===== config.mk =====
export PLATFORM = ihp-sg13g2
export DESIGN_NAME = relm_fp_pack
export DESIGN_NICKNAME = d
export VERILOG_FILES = /design/src/rtl/relm_fp_pack.sv
export SDC_FILE = /design/constraint.sdc
export NUM_CORES = 1
export LEC_CHECK = 0
export BUFFER_PORTS_ARGS = -buffer_cell sg13g2_buf_2
export CORE_MARGIN = 24
export CORE_UTILIZATION = 32
export DETAILED_ROUTE_END_ITERATION = 8
export GPL_TIMING_DRIVEN = 0
export PLACE_DENSITY = 0.57
export SYNTH_ARGS = -nofsm -noshare
export SYNTH_HDL_FRONTEND = slang
export SYNTH_SLANG_ARGS = --single-unit

===== constraint.sdc =====
create_clock -name clk -period 1.9 [get_ports clk]
set_input_delay 0.285 -clock clk [delete_from_list [all_inputs] [get_ports clk]]
set_output_delay 0.285 -clock clk [all_outputs]
set_load 0.03 [all_outputs]

===== src/rtl/relm_fp_pack.sv =====
// relm_fp_pack: multi-cycle normalise/round/pack of an unpacked FP result into an IEEE-754 single (optional denormals via RELM_FP_PACK_DENORM_EN; ports clk, rst, in_valid/in_ready/in_hdr/in_mant, out_valid/out_ready/out_data/out_ovf/out_unf)
module relm_fp_pack #(
  parameter int WD = 32,
  parameter int NSTEP = 8
) (
  input  logic          clk,
  input  logic          rst,
  input  logic          in_valid,
  output logic          in_ready,
  input  logic [WD-1:0] in_hdr,
  input  logic [WD-1:0] in_mant,
  output logic          out_valid,
  input  logic          out_ready,
  output logic [WD-1:0] out_data,
  output logic          out_ovf,
  output logic          out_unf
);
  typedef enum logic [2:0] {IDLE, NORM, ROUND, DENORM, DONE} state_t;
  state_t state, state_n;
  logic sign, sign_n, ovf_n, unf_n, up, unused;
  logic signed [9:0] exp, exp_n, exp_r;
  logic [31:0] mant, mant_n, shr, data_n;
  logic [23:0] rnd;
  logic [4:0] cnt, cnt_n;
  assign unused = ^in_hdr[20:0];
  assign in_ready = state == IDLE;
  assign out_valid = state == DONE;
  assign shr = {1'b0, mant[31:2], mant[1] | mant[0]};
  assign up = mant[6] & ((|mant[5:0]) | mant[7]);
  assign rnd = {1'b0, mant[29:7]} + {23'd0, up};
  assign exp_r = exp + $signed({9'd0, rnd[23]});
  always_ff @(posedge clk) begin
    if (rst) begin
      state <= IDLE;
      out_data <= '0;
      out_ovf <= 1'b0;
      out_unf <= 1'b0;
      sign <= 1'b0;
      exp <= '0;
      mant <= '0;
      cnt <= '0;
    end else begin
      state <= state_n;
      out_data <= data_n;
      out_ovf <= ovf_n;
      out_unf <= unf_n;
      sign <= sign_n;
      exp <= exp_n;
      mant <= mant_n;
      cnt <= cnt_n;
    end
  end
  always_comb begin
    state_n = state;
    data_n = out_data;
    ovf_n = out_ovf;
    unf_n = out_unf;
    sign_n = sign;
    exp_n = exp;
    mant_n = mant;
    cnt_n = cnt;
    case (state)
      IDLE: if (in_valid) begin
        sign_n = in_hdr[31];
        exp_n = {2'b00, in_hdr[30:23]};
        mant_n = in_mant;
        ovf_n = 1'b0;
        unf_n = 1'b0;
        state_n = (in_hdr[22] | in_hdr[21] | in_mant == '0) ? DONE : NORM;
        data_n = (in_hdr[22] & in_hdr[21]) ? {in_hdr[31], 8'hFF, 1'b1, 22'd0} :
                 in_hdr[22] ? {in_hdr[31], 8'hFF, 23'd0} : {in_hdr[31], 31'd0};
      end
      NORM: begin
        if (mant[31]) begin
          mant_n = shr;
          exp_n = exp + 10'sd1;
        end else if (mant[30]) state_n = ROUND;
        else if (mant[30:31-NSTEP] == '0) begin
          mant_n = mant << NSTEP;
          exp_n = exp - 10'(NSTEP);
        end else begin
          mant_n = mant << 1;
          exp_n = exp - 10'sd1;
        end
      end
      ROUND: begin
        state_n = DONE;
        if (exp_r >= 10'sd255) begin
          data_n = {sign, 8'hFF, 23'd0};
          ovf_n = 1'b1;
        end else if (exp_r <= 10'sd0) begin
`ifdef RELM_FP_PACK_DENORM_EN
          state_n = DENORM;
          cnt_n = '0;
`else
          data_n = {sign, 31'd0};
          unf_n = 1'b1;
`endif
        end else data_n = {sign, exp_r[7:0], rnd[22:0]};
      end
      DENORM: begin
        if (exp < 10'sd1 && cnt != 5'd26) begin
          mant_n = shr;
          exp_n = exp + 10'sd1;
          cnt_n = cnt + 5'd1;
        end else begin
          // a rounding carry lands in the exponent LSB, giving the min normal
          data_n = {sign, 7'd0, rnd};
          unf_n = 1'b1;
          state_n = DONE;
        end
      end
      DONE: if (out_ready) state_n = IDLE;
      default: state_n = IDLE;
    endcase
  end
endmodule


# Word-level counts from Yosys, hierarchy flattened
# Index checks and enable logic that the tools add are counted.
[word_totals]
regBits = 85
in_bits = 68
out_inout_bits = 36
elab_cells = 88
[classes]
n_addsub = 6
n_lt_le_gt_ge = 3
eq_ne = 15
n_mux = 33
bitwise = 6
n_reduce_logical = 16
[op_table]
columns = ["operator", "count"]
rows = [
  ["$mux W32", 7],
  ["$pmux W32 S3", 2],
  ["$mux W31", 4],
  ["$mux W10", 5],
  ["$logic_not A32 Y1", 1],
  ["$pmux W10 S3", 1],
  ["$add A23 B1 Y24", 1],
  ["$mux W3", 6],
  ["$ne A2 B2 Y1 const B", 8],
  ["$pmux W3 S5", 1],
  ["$add A10 B2 Y10", 1],
  ["$add A10 B2 Y10 const B", 1],
  ["$ge A10 B9 Y1 const B", 1],
  ["$le A10 B1 Y1 const B", 1],
  ["$lt A10 B2 Y1 const B", 1],
  ["$reduce_and A5 Y1", 2],
  ["$sub A10 B2 Y10 const B", 1],
  ["$sub A10 B5 Y10 const B", 1],
  ["$reduce_and A3 Y1", 3],
  ["$logic_not A8 Y1", 1],
  ["$eq A3 B2 Y1 const B", 2],
  ["$reduce_bool A3 Y1", 2],
  ["$reduce_or A6 Y1", 1],
  ["$add A5 B1 Y5 const B", 1],
  ["other kinds (15)", 24],
]

# Depth between registers and ports, before layout
# Gate-level depths: netlist of run 1.
[logic_depth]
ltp_word = 9
mapped_depth = 12
mapped_depth_nobuf = 7

# Worst setup path after synthesis of run 1
# Ideal clock, no wire load.
[synth_timing]
path_type = "register to register"
startpoint = "register mant[9]"
endpoint = "register out_data[26]"
setup_time_ps = 123
t_arrival_ps = 1615
t_required_ps = 1777
slack_ps = 161
stages_incl_launch_ff = 13
path_buffers = 5
period_less_slack_ps = 1739
path_cell_list = "dfrbpq_1 buf_8 nand4_1 nor4_2 buf_8 nand4_1 buf_4 o21ai_1 nand2_2 buf_8 a221oi_1 buf_4 a21oi_1"
[synth_via]
elab_chain_cells = 6
elab_cells_between_ends = 7
cone_classes = "add/sub (2); order compare (2); mux (3)"
[synth_rtl]
columns = ["element", "line", "text"]
rows = [
  ["start, declared", "22", "logic [31:0] mant, mant_n, shr, data_n;"],
  ["start signal, assigned", "49", "mant <= mant_n;"],
  ["$add A23 B1 Y24 (*)", "30", "assign rnd = {1'b0, mant[29:7]} + {23'd0, up};"],
  ["$add A10 B2 Y10 (*)", "31", "assign exp_r = exp + $signed({9'd0, rnd[23]});"],
  ["$le A10 B1 Y1", "91", "end else if (exp_r <= 10'sd0) begin"],
  ["$mux W31", "91", ""],
  ["$mux W31 (*)", "88", "if (exp_r >= 10'sd255) begin"],
  ["$pmux W32 S3 (*)", "62", "case (state)"],
  ["end signal, assigned", "44", "out_data <= data_n;"],
  ["end, declared", "14", "output logic [WD-1:0] out_data,"],
]
# Mark *: on every way between the ends. The rest lies on a longest branch, timed or not.
# A chain may end at the register's enable or synchronous reset.

# Worst setup path after layout of run 1
[layout_timing]
startpoint = "register mant[6]"
endpoint = "register out_data[4]"
[layout_via]
elab_chain_cells = 7
elab_cells_between_ends = 9
cone_classes = "add/sub (2); order compare (2); mux (4); bitwise (1)"
[layout_rtl]
columns = ["element", "line", "text"]
rows = [
  ["$and A1 B1 Y1 (*)", "29", "assign up = mant[6] & ((|mant[5:0]) | mant[7]);"],
  ["$add A23 B1 Y24 (*)", "30", ""],
  ["$add A10 B2 Y10", "31", ""],
  ["$le A10 B1 Y1", "91", ""],
  ["$mux W31", "91", ""],
  ["$mux W31", "88", ""],
  ["$pmux W32 S3 (*)", "62", ""],
]
# Mark *: on every way between the ends. The rest lies on a longest branch, timed or not. The select of a mux whose other input is x is not followed.

==> results.sh, run 1 <==
export IMPL_grt_pass1_wl_um=44500
export IMPL_worstHoldPathCells=3
export IMPL_synth_warnings=1
export IMPL_tap_cell_count=0
export IMPL_vdd_ir_drop_max_mv=5.27
export IMPL_clock_path_buffers=2
export IMPL_synth_seq_cells=85
export IMPL_ys_seq_area_frac=0.390
export IMPL_power_leakage_nw=1210
export IMPL_status="finished, violations left"
export IMPL_setup_tns_ns=0
export IMPL_finalPower_mw=5.77
export IMPL_cts_buffers=17
export IMPL_via_per_inst=6.05
export IMPL_hold_slack_ns=0.159
export IMPL_vias=6385
export IMPL_hold_path_class="in -> reg"
export IMPL_die_y_um=231
export IMPL_violations="max-fanout violations"
export IMPL_grt_pass1_vias=6419
export IMPL_crit_type="reg -> reg"
export IMPL_drt_pass1_iterations=5
export IMPL_intPower_mw=4.39
export IMPL_port_buffers=81
export IMPL_cts_max_level=4
export IMPL_cts_root_buf="buf_8"
export IMPL_wl_um=30100
export IMPL_slew_headroom=0.876
export IMPL_antenna_found_initial=0
export IMPL_cts_tree="built"
export IMPL_cap_viol_max_count=0
export IMPL_hpwl_um=23200
export IMPL_ant_nets=0
export IMPL_clkTransAtPathRegs_ns=0.03
export IMPL_switching_power_mw=1.38
export IMPL_nets=1115
export IMPL_die_area_mm2=0.0532
export IMPL_syn2layout_area_growth_pct=31.6
export IMPL_swShare=0.239
export IMPL_grt_start_max_net_pins=17
export IMPL_final_hold_viol_count=0
export IMPL_grt_ovfl_total=0
export IMPL_r2r_cells=13
export IMPL_initial_core_util=0.330
export IMPL_drcViolationCount=0
export IMPL_core_area_mm2=0.0324
export IMPL_required_ns=2.07
export IMPL_syn_inst=770
export IMPL_p_comb_frac=0.204
export IMPL_arrival_ns=2.06
export IMPL_fin_util=0.434
export IMPL_tightest_slew_ns=0.311
export IMPL_synth_avg_cell_area_um2=13.9
export IMPL_p_clk_frac=0.330
export IMPL_fin_crit_ns=1.89
export IMPL_fanout_violations=1
export IMPL_crit_fanout=7
export IMPL_synthesis_area_mm2=0.0107
export IMPL_clkSinkCount=85
export IMPL_drt_iter0_markers=404
export IMPL_placementRows=47
export IMPL_gp_congestion=0.484
export IMPL_synth_cell_type_count=31
export IMPL_pwr_share_seq=0.465
export IMPL_cp_start_kind="flip-flop"
export IMPL_insertion_delay_ns=0.32
export IMPL_rsz0062_at_grt="true"
export IMPL_drive_gt1_frac=0.193
export IMPL_design_area_mm2=0.0141
export IMPL_max_freq_mhz=530
export IMPL_slew_viol_final=0
export IMPL_synthFlopType="dfrbpq_1"
export IMPL_power_density_mw_per_mm2=410
export IMPL_placed_cell_area_mm2=0.0124
export IMPL_io_pins=104
export IMPL_critPathCaptureType="flip-flop"
export IMPL_timing_final_crit_share=0.994
export IMPL_die_x_um=231
export IMPL_grt_usage=0.0734
export IMPL_setup_viol=0
export IMPL_antenna_cells=0
export IMPL_skew_ns=0.0241
export IMPL_routedWlPerCell_um=28.5
-- power groups by stage --
| stage | logic (mW) | registers (mW) | clock network [mW] |
|---|---|---|---|
| after floorplan | 0.658 | 2.71 | 0 |
| after global placement | 1.00 | 2.67 | 0 |
| after detailed placement | 1.05 | 2.68 | 0 |
| after CTS | 1.14 | 2.67 | 1.93 |
| after global routing | 1.28 | 2.69 | 2.02 |
| final | 1.18 | 2.68 | 1.91 |
-- worst max-delay path, stage by stage, from the launching register on --
cell	delay (ns)
dfrbpq_2	0.19
buf_8	0.08
nand4_1	0.11
buf_2	0.11
nor4_2	0.19
buf_2	0.13
and4_2	0.18
buf_1	0.09
o21ai_1	0.07
o21ai_1	0.09
a21oi_2	0.18
buf_8	0.13
buf_8	0.07
nor4_2	0.13
-- Yosys cell counts, types with 8 or more instances --
master	n	area (µm²)
a21oi_1	106	962
a22oi_1	40	434
and2_1	18	163
buf_1	63	457
buf_2	16	145
buf_8	8	189
dfrbpq_1	85	4160
inv_1	16	87.1
mux2_1	21	381
nand2_1	70	508
nand2b_1	14	127
nand3_1	24	218
nand4_1	16	174
nor2_1	107	777
nor3_1	30	272
nor4_1	27	294
o21ai_1	37	336
xnor2_1	20	290
xor2_1	17	247
-- cells by family (layout without fill, tap and decap cells) --
kind of cell	count (synthesis)	in the layout	share of synthesized area
muxes	21	21	0.0357
DFF	85	85	0.390
xor gates and xnor gates	37	37	0.0503
other	1	85	0.000679
and+or+nand+nor	328	328	0.264
AOI/OAI and AO/OA	193	193	0.175
buffers and inverters	105	307	0.0849
-- timing repair --
| action | CTS | global route |
|---|---|---|
| setup endpoints to repair | 78 | 73 |
| hold buffers | 0 | 0 |
| setup buffers | 39 | 21 |
| pin swaps | 15 | 22 |
| gates resized for setup | 74 | 50 |
| gates cloned | 0 | 0 |
-- worst paths after layout --
check	end	slack [ns]	from
worst max-delay path	out_data[4]	0.01	mant[6]
worst min-delay path	sign	0.16	in_hdr[31]
worst max register to register	out_data[4]	0.01	mant[6]
worst min register to register	out_unf	0.29	out_unf
-- stage by stage --
step	worst slack (ns)	instances
5_1_grt	-0.0955	1056
3_5_place_dp	-0.791	986
4_1_cts	-0.00136	1045
3_3_place_gp	-0.163	935
2_1_floorplan	0.161	854
6_report	0.0122	1056
-- cell type report --
| class | instances | area [µm²] |
|---|---|---|
| clock buffer | 17 | 749 |
| clock inverter | 11 | 59.9 |
| buffer | 75 | 758 |
| sequential | 85 | 4180 |
| inverter | 16 | 87.1 |
| multi-input combinational | 579 | 5810 |
| fill | 2073 | 18300 |
| timing repair buffer | 188 | 1800 |
| tie | 85 | 617 |
-- flip-flops by register name (all words and copies together), names as in the netlist --
register  cells
cnt           5
exp          10
mant         32
out_data     32
out_ovf       1
out_unf       1
sign          1
state         3
-- layout by cell type (no fill, tap or decap) --
master,count
a21o_1,2
nand2_1,70
and2_1,18
buf_8,18
nor4_2,12
nor2b_1,5
tiehi,85
a22oi_1,40
nand3_1,24
dfrbpq_2,10
mux2_1,21
xnor2_1,20
nand2_2,2
xor2_1,17
buf_1,122
or2_1,2
and3_1,5
nor2_1,103
and4_1,3
nand4_1,16
nor3_2,7
buf_2,109
dfrbpq_1,75
inv_1,27
and4_2,1
nor4_1,18
a21o_2,1
a21oi_1,99
a21oi_2,8
buf_16,18
buf_4,13
o21ai_1,37
nand2b_1,14
nor2_2,5
a221oi_1,6
nor3_1,23
-- metal layers --
layer	routed length, µm	vias to the layer above	track usage
Metal1	-	3218	-
Metal2	14200	2915	0.172
Metal3	14100	250	0.123
Metal4	1830	2	0.00322
Metal5	9	-	0
Power figures use the tool's default switching activity.
==> run 2, diff against run 1 <==
--- a/config.mk
+++ b/config.mk
@@ -8,6 +8,7 @@
 export BUFFER_PORTS_ARGS = -buffer_cell sg13g2_buf_2
 export CORE_MARGIN = 24
 export CORE_UTILIZATION = 32
+export CTS_BUF_LIST = sg13g2_buf_2 sg13g2_buf_4 sg13g2_buf_8
 export DETAILED_ROUTE_END_ITERATION = 8
 export GPL_TIMING_DRIVEN = 0
 export PLACE_DENSITY = 0.57
==> results.sh, run 2 (synthesized netlist as in run 1, its figures left out) <==
export IMPL_final_hold_viol_count=0
export IMPL_clkTransAtPathRegs_ns=0.03
export IMPL_core_area_mm2=0.0324
export IMPL_grt_ovfl_total=0
export IMPL_critical_path_max_stage_delay_ns=0.20
export IMPL_power_density_mw_per_mm2=367
export IMPL_antenna_cells=0
export IMPL_drt_pass1_iterations=5
export IMPL_max_freq_mhz=535
export IMPL_worstHoldPathCells=3
export IMPL_hold_path_class="in -> reg"
export IMPL_tap_cell_count=0
export IMPL_gp_congestion=0.484
export IMPL_crit_chain="buf_8 -> nand4_1 -> buf_2 -> nor4_2 -> buf_2 -> and4_2 -> nand3_1 -> a22oi_1 -> a21oi_2 -> buf_8 -> buf_16 -> buf_16 -> nor4_2"
export IMPL_reg_top3="mant x32, out_data x32, exp x10"
export IMPL_hp_start="in_hdr[31]"
export IMPL_io_pins=104
export IMPL_routedWlPerCell_um=28.5
export IMPL_power_leakage_nw=1210
export IMPL_crit_type="reg -> reg"
export IMPL_cts_hold_repair_buffers=0
export IMPL_routed_wl_metal3_um=14100
export IMPL_arrival_ns=1.97
export IMPL_port_buffers=81
export IMPL_vdd_ir_drop_max_mv=7.37
export IMPL_grt_usage=0.0731
export IMPL_layout_common_cells="buf_1 (116), buf_2 (115), nor2_1 (104), a21oi_1 (98), tiehi (85)"
export IMPL_placementRows=47
export IMPL_insertion_delay_ns=0.24
export IMPL_slew_viol_final=0
export IMPL_vias=6354
export IMPL_cap_viol_max_count=0
export IMPL_cts_tree="built"
export IMPL_stdcell_count=1055
export IMPL_antenna_found_initial=0
export IMPL_r2r_start="mant[6]"
export IMPL_grt_pass1_vias=6405
export IMPL_ant_nets=0
export IMPL_hpwl_um=23200
export IMPL_grt_start_max_net_pins=17
export IMPL_initial_core_util=0.330
export IMPL_r2r_setup_slack_ns=0.03
export IMPL_die_x_um=231
export IMPL_rsz0062_at_grt="true"
export IMPL_timing_final_crit_share=0.983
export IMPL_critPathCaptureType="flip-flop"
export IMPL_grt_pass1_wl_um=44400
export IMPL_required_ns=2.00
export IMPL_cts_root_buf="buf_8"
export IMPL_wl_metal4_um=1780
export IMPL_tightest_slew_ns=0.287
export IMPL_r2r_end="out_data[3]"
export IMPL_cp_startpoint="mant[6]"
export IMPL_fanout_violations=1
export IMPL_layout_commonest_cell="buf_1"
export IMPL_status="finished, violations left"
export IMPL_placed_cells=986
export IMPL_metal2_length_um=14200
export IMPL_drt_iter0_markers=388
export IMPL_die_area_mm2=0.0532
export IMPL_skew_ns=0.00620
export IMPL_clkSinkCount=85
export IMPL_slew_headroom=0.885
export IMPL_via_per_inst=6.02
export IMPL_fin_crit_ns=1.87
export IMPL_setup_viol=0
export IMPL_die_y_um=231
export IMPL_clock_path_buffers=2
export IMPL_drive_gt1_frac=0.199
export IMPL_min_to="sign"
export IMPL_violations="max-fanout violations"
export IMPL_r2r_cells=13
export IMPL_drcViolationCount=0
export IMPL_cts_buffers=17
export IMPL_cp_start_kind="flip-flop"
export IMPL_cp_slowest_cell="and4_2"
export IMPL_nets=1114
export IMPL_finalPower_mw=5.05
export IMPL_wl_um=30000
export IMPL_syn2layout_area_growth_pct=28.6
export IMPL_cts_max_level=4
export IMPL_crit_fanout=8
## run 2: changes by cell type in the layout (fill, tap and decap cells not counted), sizes merged
| cell | before | now |
|---|---|---|
| buf | 280 | 279 |
## run 2: final cells by class
class | instances | area, µm²
Clock buffer | 17 | 401
Fill cell | 2118 | 18700
Timing Repair Buffer | 186 | 1780
Clock inverter | 11 | 59.9
Multi-Input combinational cell | 579 | 5850
Tie cell | 85 | 617
Inverter | 16 | 87.1
Buffer | 76 | 771
Sequential cell | 85 | 4180
## run 2: worst max path at each step
stage / endpoint / slack, ns / depth (start not counted)
after floorplan: out_data[26] / 0.16 / 12
after global placement: out_data[10] / -0.16 / 11
after detailed placement: out_data[17] / -0.79 / 14
after CTS: mant[27] / 0.001 / 15
after global routing: out_data[3] / -0.07 / 13
final: out_data[3] / 0.03 / 13
## run 2: power breakdown
group	internal (mW)	total, mW	switching (mW)
sequential	2.61	2.68	0.0663
clock	0.669	1.19	0.515
combinational	0.498	1.19	0.692
total	3.78	5.05	1.27
## run 2: repair_timing
| item | in CTS | in global routing |
|---|---|---|
| pin swaps | 15 | 29 |
| endpoints found under the hold margin | 0 | 0 |
| setup endpoints to repair | 78 | 69 |
| setup buffers | 36 | 20 |
| resized for setup | 73 | 52 |
## run 2: metal layers
| layer | share of wire | track usage |
|---|---|---|
| Metal5 | 0.0010 | 0 |
| Metal4 | 0.059 | 0.00386 |
| Metal3 | 0.47 | 0.123 |
| Metal2 | 0.47 | 0.171 |
## run 2: worst max-delay path, delay by kind of cell (launching register included)
kind,cells,cell delay [ns]
AOI/OAI and AO/OA,2,0.28
buffers and inverters,6,0.58
DFF,1,0.19
and+or+nand+nor,5,0.68
## run 2: per-stage QoR
| stage | setup slack, ns | hold WS [ns] | area (µm²) | util | TNS, ns |
|---|---|---|---|---|---|
| after global placement | -0.163 | 0.283 | 12000 | 0.371 | -7.72 |
| after global routing | -0.0662 | 0.219 | 13700 | 0.424 | -0.914 |
| final | 0.0324 | 0.237 | 13700 | 0.424 | 0 |
| after CTS | 0.00103 | 0.214 | 13400 | 0.415 | 0 |
| after detailed placement | -0.791 | 0.281 | 12400 | 0.383 | -40.34 |
| after floorplan | 0.161 | 0.277 | 11300 | - | 0 |
==> run 3, diff against run 2 <==
--- a/config.mk
+++ b/config.mk
@@ -11,7 +11,6 @@
 export CTS_BUF_LIST = sg13g2_buf_2 sg13g2_buf_4 sg13g2_buf_8
 export DETAILED_ROUTE_END_ITERATION = 8
 export GPL_TIMING_DRIVEN = 0
-export PLACE_DENSITY = 0.57
 export SYNTH_ARGS = -nofsm -noshare
 export SYNTH_HDL_FRONTEND = slang
 export SYNTH_SLANG_ARGS = --single-unit
==> results.sh, run 3 (synthesized netlist as in run 1, its figures left out) <==
export IMPL_status="finished, violations left"
export IMPL_violations="max-fanout violations, negative setup slack"
export IMPL_fin_crit_ns=1.97
export IMPL_routed_wl_metal3_um=12500
export IMPL_insertion_delay_ns=0.24
export IMPL_placementRows=47
export IMPL_grt_pass1_wl_um=44900
export IMPL_nFillCells=2068
export IMPL_worstHoldPathCells=3
export IMPL_io_pins=104
export IMPL_min_to="mant[31]"
export IMPL_r2r_cells=15
export IMPL_clkSinkCount=85
export IMPL_timing_final_crit_share=1.03
export IMPL_cts_hold_repair_buffers=0
export IMPL_power_leakage_nw=1230
export IMPL_grt_usage=0.0729
export IMPL_die_y_um=231
export IMPL_grt_pass1_vias=6485
export IMPL_design_area_mm2=0.0137
export IMPL_layout_commonest_cell="buf_1"
export IMPL_drt_pass1_iterations=5
export IMPL_grt_ovfl_total=0
export IMPL_crit_chain="buf_8 -> buf_16 -> nand4_1 -> nor4_2 -> buf_8 -> nand4_1 -> buf_4 -> o21ai_1 -> buf_1 -> nand2_2 -> buf_8 -> buf_1 -> buf_16 -> a21o_1 -> a21oi_2"
export IMPL_cp_common_cell="buf_8"
export IMPL_arrival_ns=2.07
export IMPL_cts_max_level=4
export IMPL_placed_cell_area_mm2=0.0124
export IMPL_finalPower_mw=5.02
export IMPL_antenna_cells=0
export IMPL_metal2_length_um=14700
export IMPL_initial_core_util=0.330
export IMPL_die_area_mm2=0.0532
export IMPL_cts_root_buf="buf_8"
export IMPL_wl_um=29600
export IMPL_vias=6384
export IMPL_r2r_setup_slack_ns=-0.07
export IMPL_cp_slowest_cell="nor4_2"
export IMPL_slew_headroom=0.874
export IMPL_r2r_end="out_unf"
export IMPL_cts_tree="built"
export IMPL_tap_cell_count=0
export IMPL_gp_congestion=0.490
export IMPL_final_hold_viol_count=0
export IMPL_cp_start_kind="flip-flop"
export IMPL_power_density_mw_per_mm2=368
export IMPL_drt_iter0_markers=493
export IMPL_hp_start="in_mant[31]"
export IMPL_hold_path_class="in -> reg"
export IMPL_pre_cts_slack_ns=-0.713
export IMPL_cts_buffers=17
export IMPL_antenna_found_initial=0
export IMPL_clock_path_buffers=2
export IMPL_max_freq_mhz=509
export IMPL_syn2layout_area_growth_pct=27.8
export IMPL_crit_type="reg -> reg"
export IMPL_core_area_mm2=0.0324
export IMPL_required_ns=2.01
export IMPL_skew_ns=0.00676
export IMPL_critPathCaptureType="flip-flop"
export IMPL_vdd_ir_drop_max_mv=7.41
export IMPL_drive_gt1_frac=0.187
export IMPL_wl_metal4_um=2320
export IMPL_r2r_start="mant[6]"
export IMPL_slew_viol_final=0
export IMPL_critical_path_max_stage_delay_ns=0.22
export IMPL_reg_top3="mant x32, out_data x32, exp x10"
export IMPL_layout_common_cells="buf_1 (116), buf_2 (108), nor2_1 (104), a21oi_1 (97), tiehi (85)"
export IMPL_die_x_um=231
export IMPL_via_per_inst=6.11
export IMPL_fanout_violations=1
export IMPL_routedWlPerCell_um=28.4
export IMPL_nets=1103
export IMPL_grt_start_max_net_pins=17
export IMPL_port_buffers=81
export IMPL_cap_viol_max_count=0
export IMPL_hold_slack_ns=0.250
export IMPL_setup_viol=28
export IMPL_rsz0062_at_grt="true"
export IMPL_drcViolationCount=0
export IMPL_timing_final_ws_setup_ns=-0.0659
export IMPL_crit_fanout=7
export IMPL_clkTransAtPathRegs_ns=0.03
export IMPL_ant_nets=0
export IMPL_hpwl_um=22900
export IMPL_tightest_slew_ns=0.315
-- run 3: changes by cell type in the layout (fill, tap and decap cells not counted), sizes merged --
cell / before / now
buf: 279 / 268
-- run 3: area by class of cell --
cell class / instances / area, µm² / share of cell area
buffer: 85 / 798 / 0.0585
clock buffer: 17 / 401 / 0.0294
clock inverter: 11 / 59.9 / 0.00439
inverter: 16 / 87.1 / 0.00638
multi-input combinational: 579 / 5850 / 0.429
sequential: 85 / 4170 / 0.305
tie: 85 / 617 / 0.0452
timing repair buffer: 166 / 1670 / 0.122
-- run 3: power breakdown --
group	internal (mW)	switching, mW
Combinational	0.482	0.698
Sequential	2.61	0.0507
Clock	0.670	0.513
Total	3.76	1.26
-- run 3: metrics by stage --
stage	TNS, ns	utilization	instances
after global routing	-7.22	0.421	1044
final	-0.849	0.421	1044
after floorplan	0	-	854
after detailed placement	-34.63	0.383	986
after CTS	-1.13	0.416	1037
after global placement	-1.83	0.371	935
-- run 3: repair_timing --
action	in CTS	in global routing
pin swaps	28	21
hold endpoints to repair	0	0
resized for setup	69	33
setup buffers	28	13
gates cloned	0	0
setup endpoints to repair	77	72
-- run 3: layer usage --
metal,global-route usage,share of wire,vias up
Metal4,0.00596,0.078,11
Metal2,0.182,0.50,2910
Metal5,0,0.0024,-
Metal1,-,-,3196
Metal3,0.111,0.42,267
-- run 3: worst max-delay path: cells and delay by family, from the launching register on --
| kind | cells | cell delay, ns |
|---|---|---|
| buffers and inverters | 8 | 0.80 |
| AOI/OAI and AO/OA | 3 | 0.30 |
| DFF | 1 | 0.19 |
| and+or+nand+nor | 4 | 0.55 |
-- run 3: worst max-delay path by stage --
stage / start / endpoint / slack [ns] / cells after the start
detailed placement: mant[7] / out_data[17] / -0.71 / 14
global placement: mant[8] / out_data[27] / -0.07 / 12
finish: mant[6] / out_unf / -0.07 / 15
CTS: mant[7] / out_data[16] / -0.05 / 15
global route: mant[6] / out_data[27] / -0.21 / 14
floorplan: mant[9] / out_data[26] / 0.16 / 12
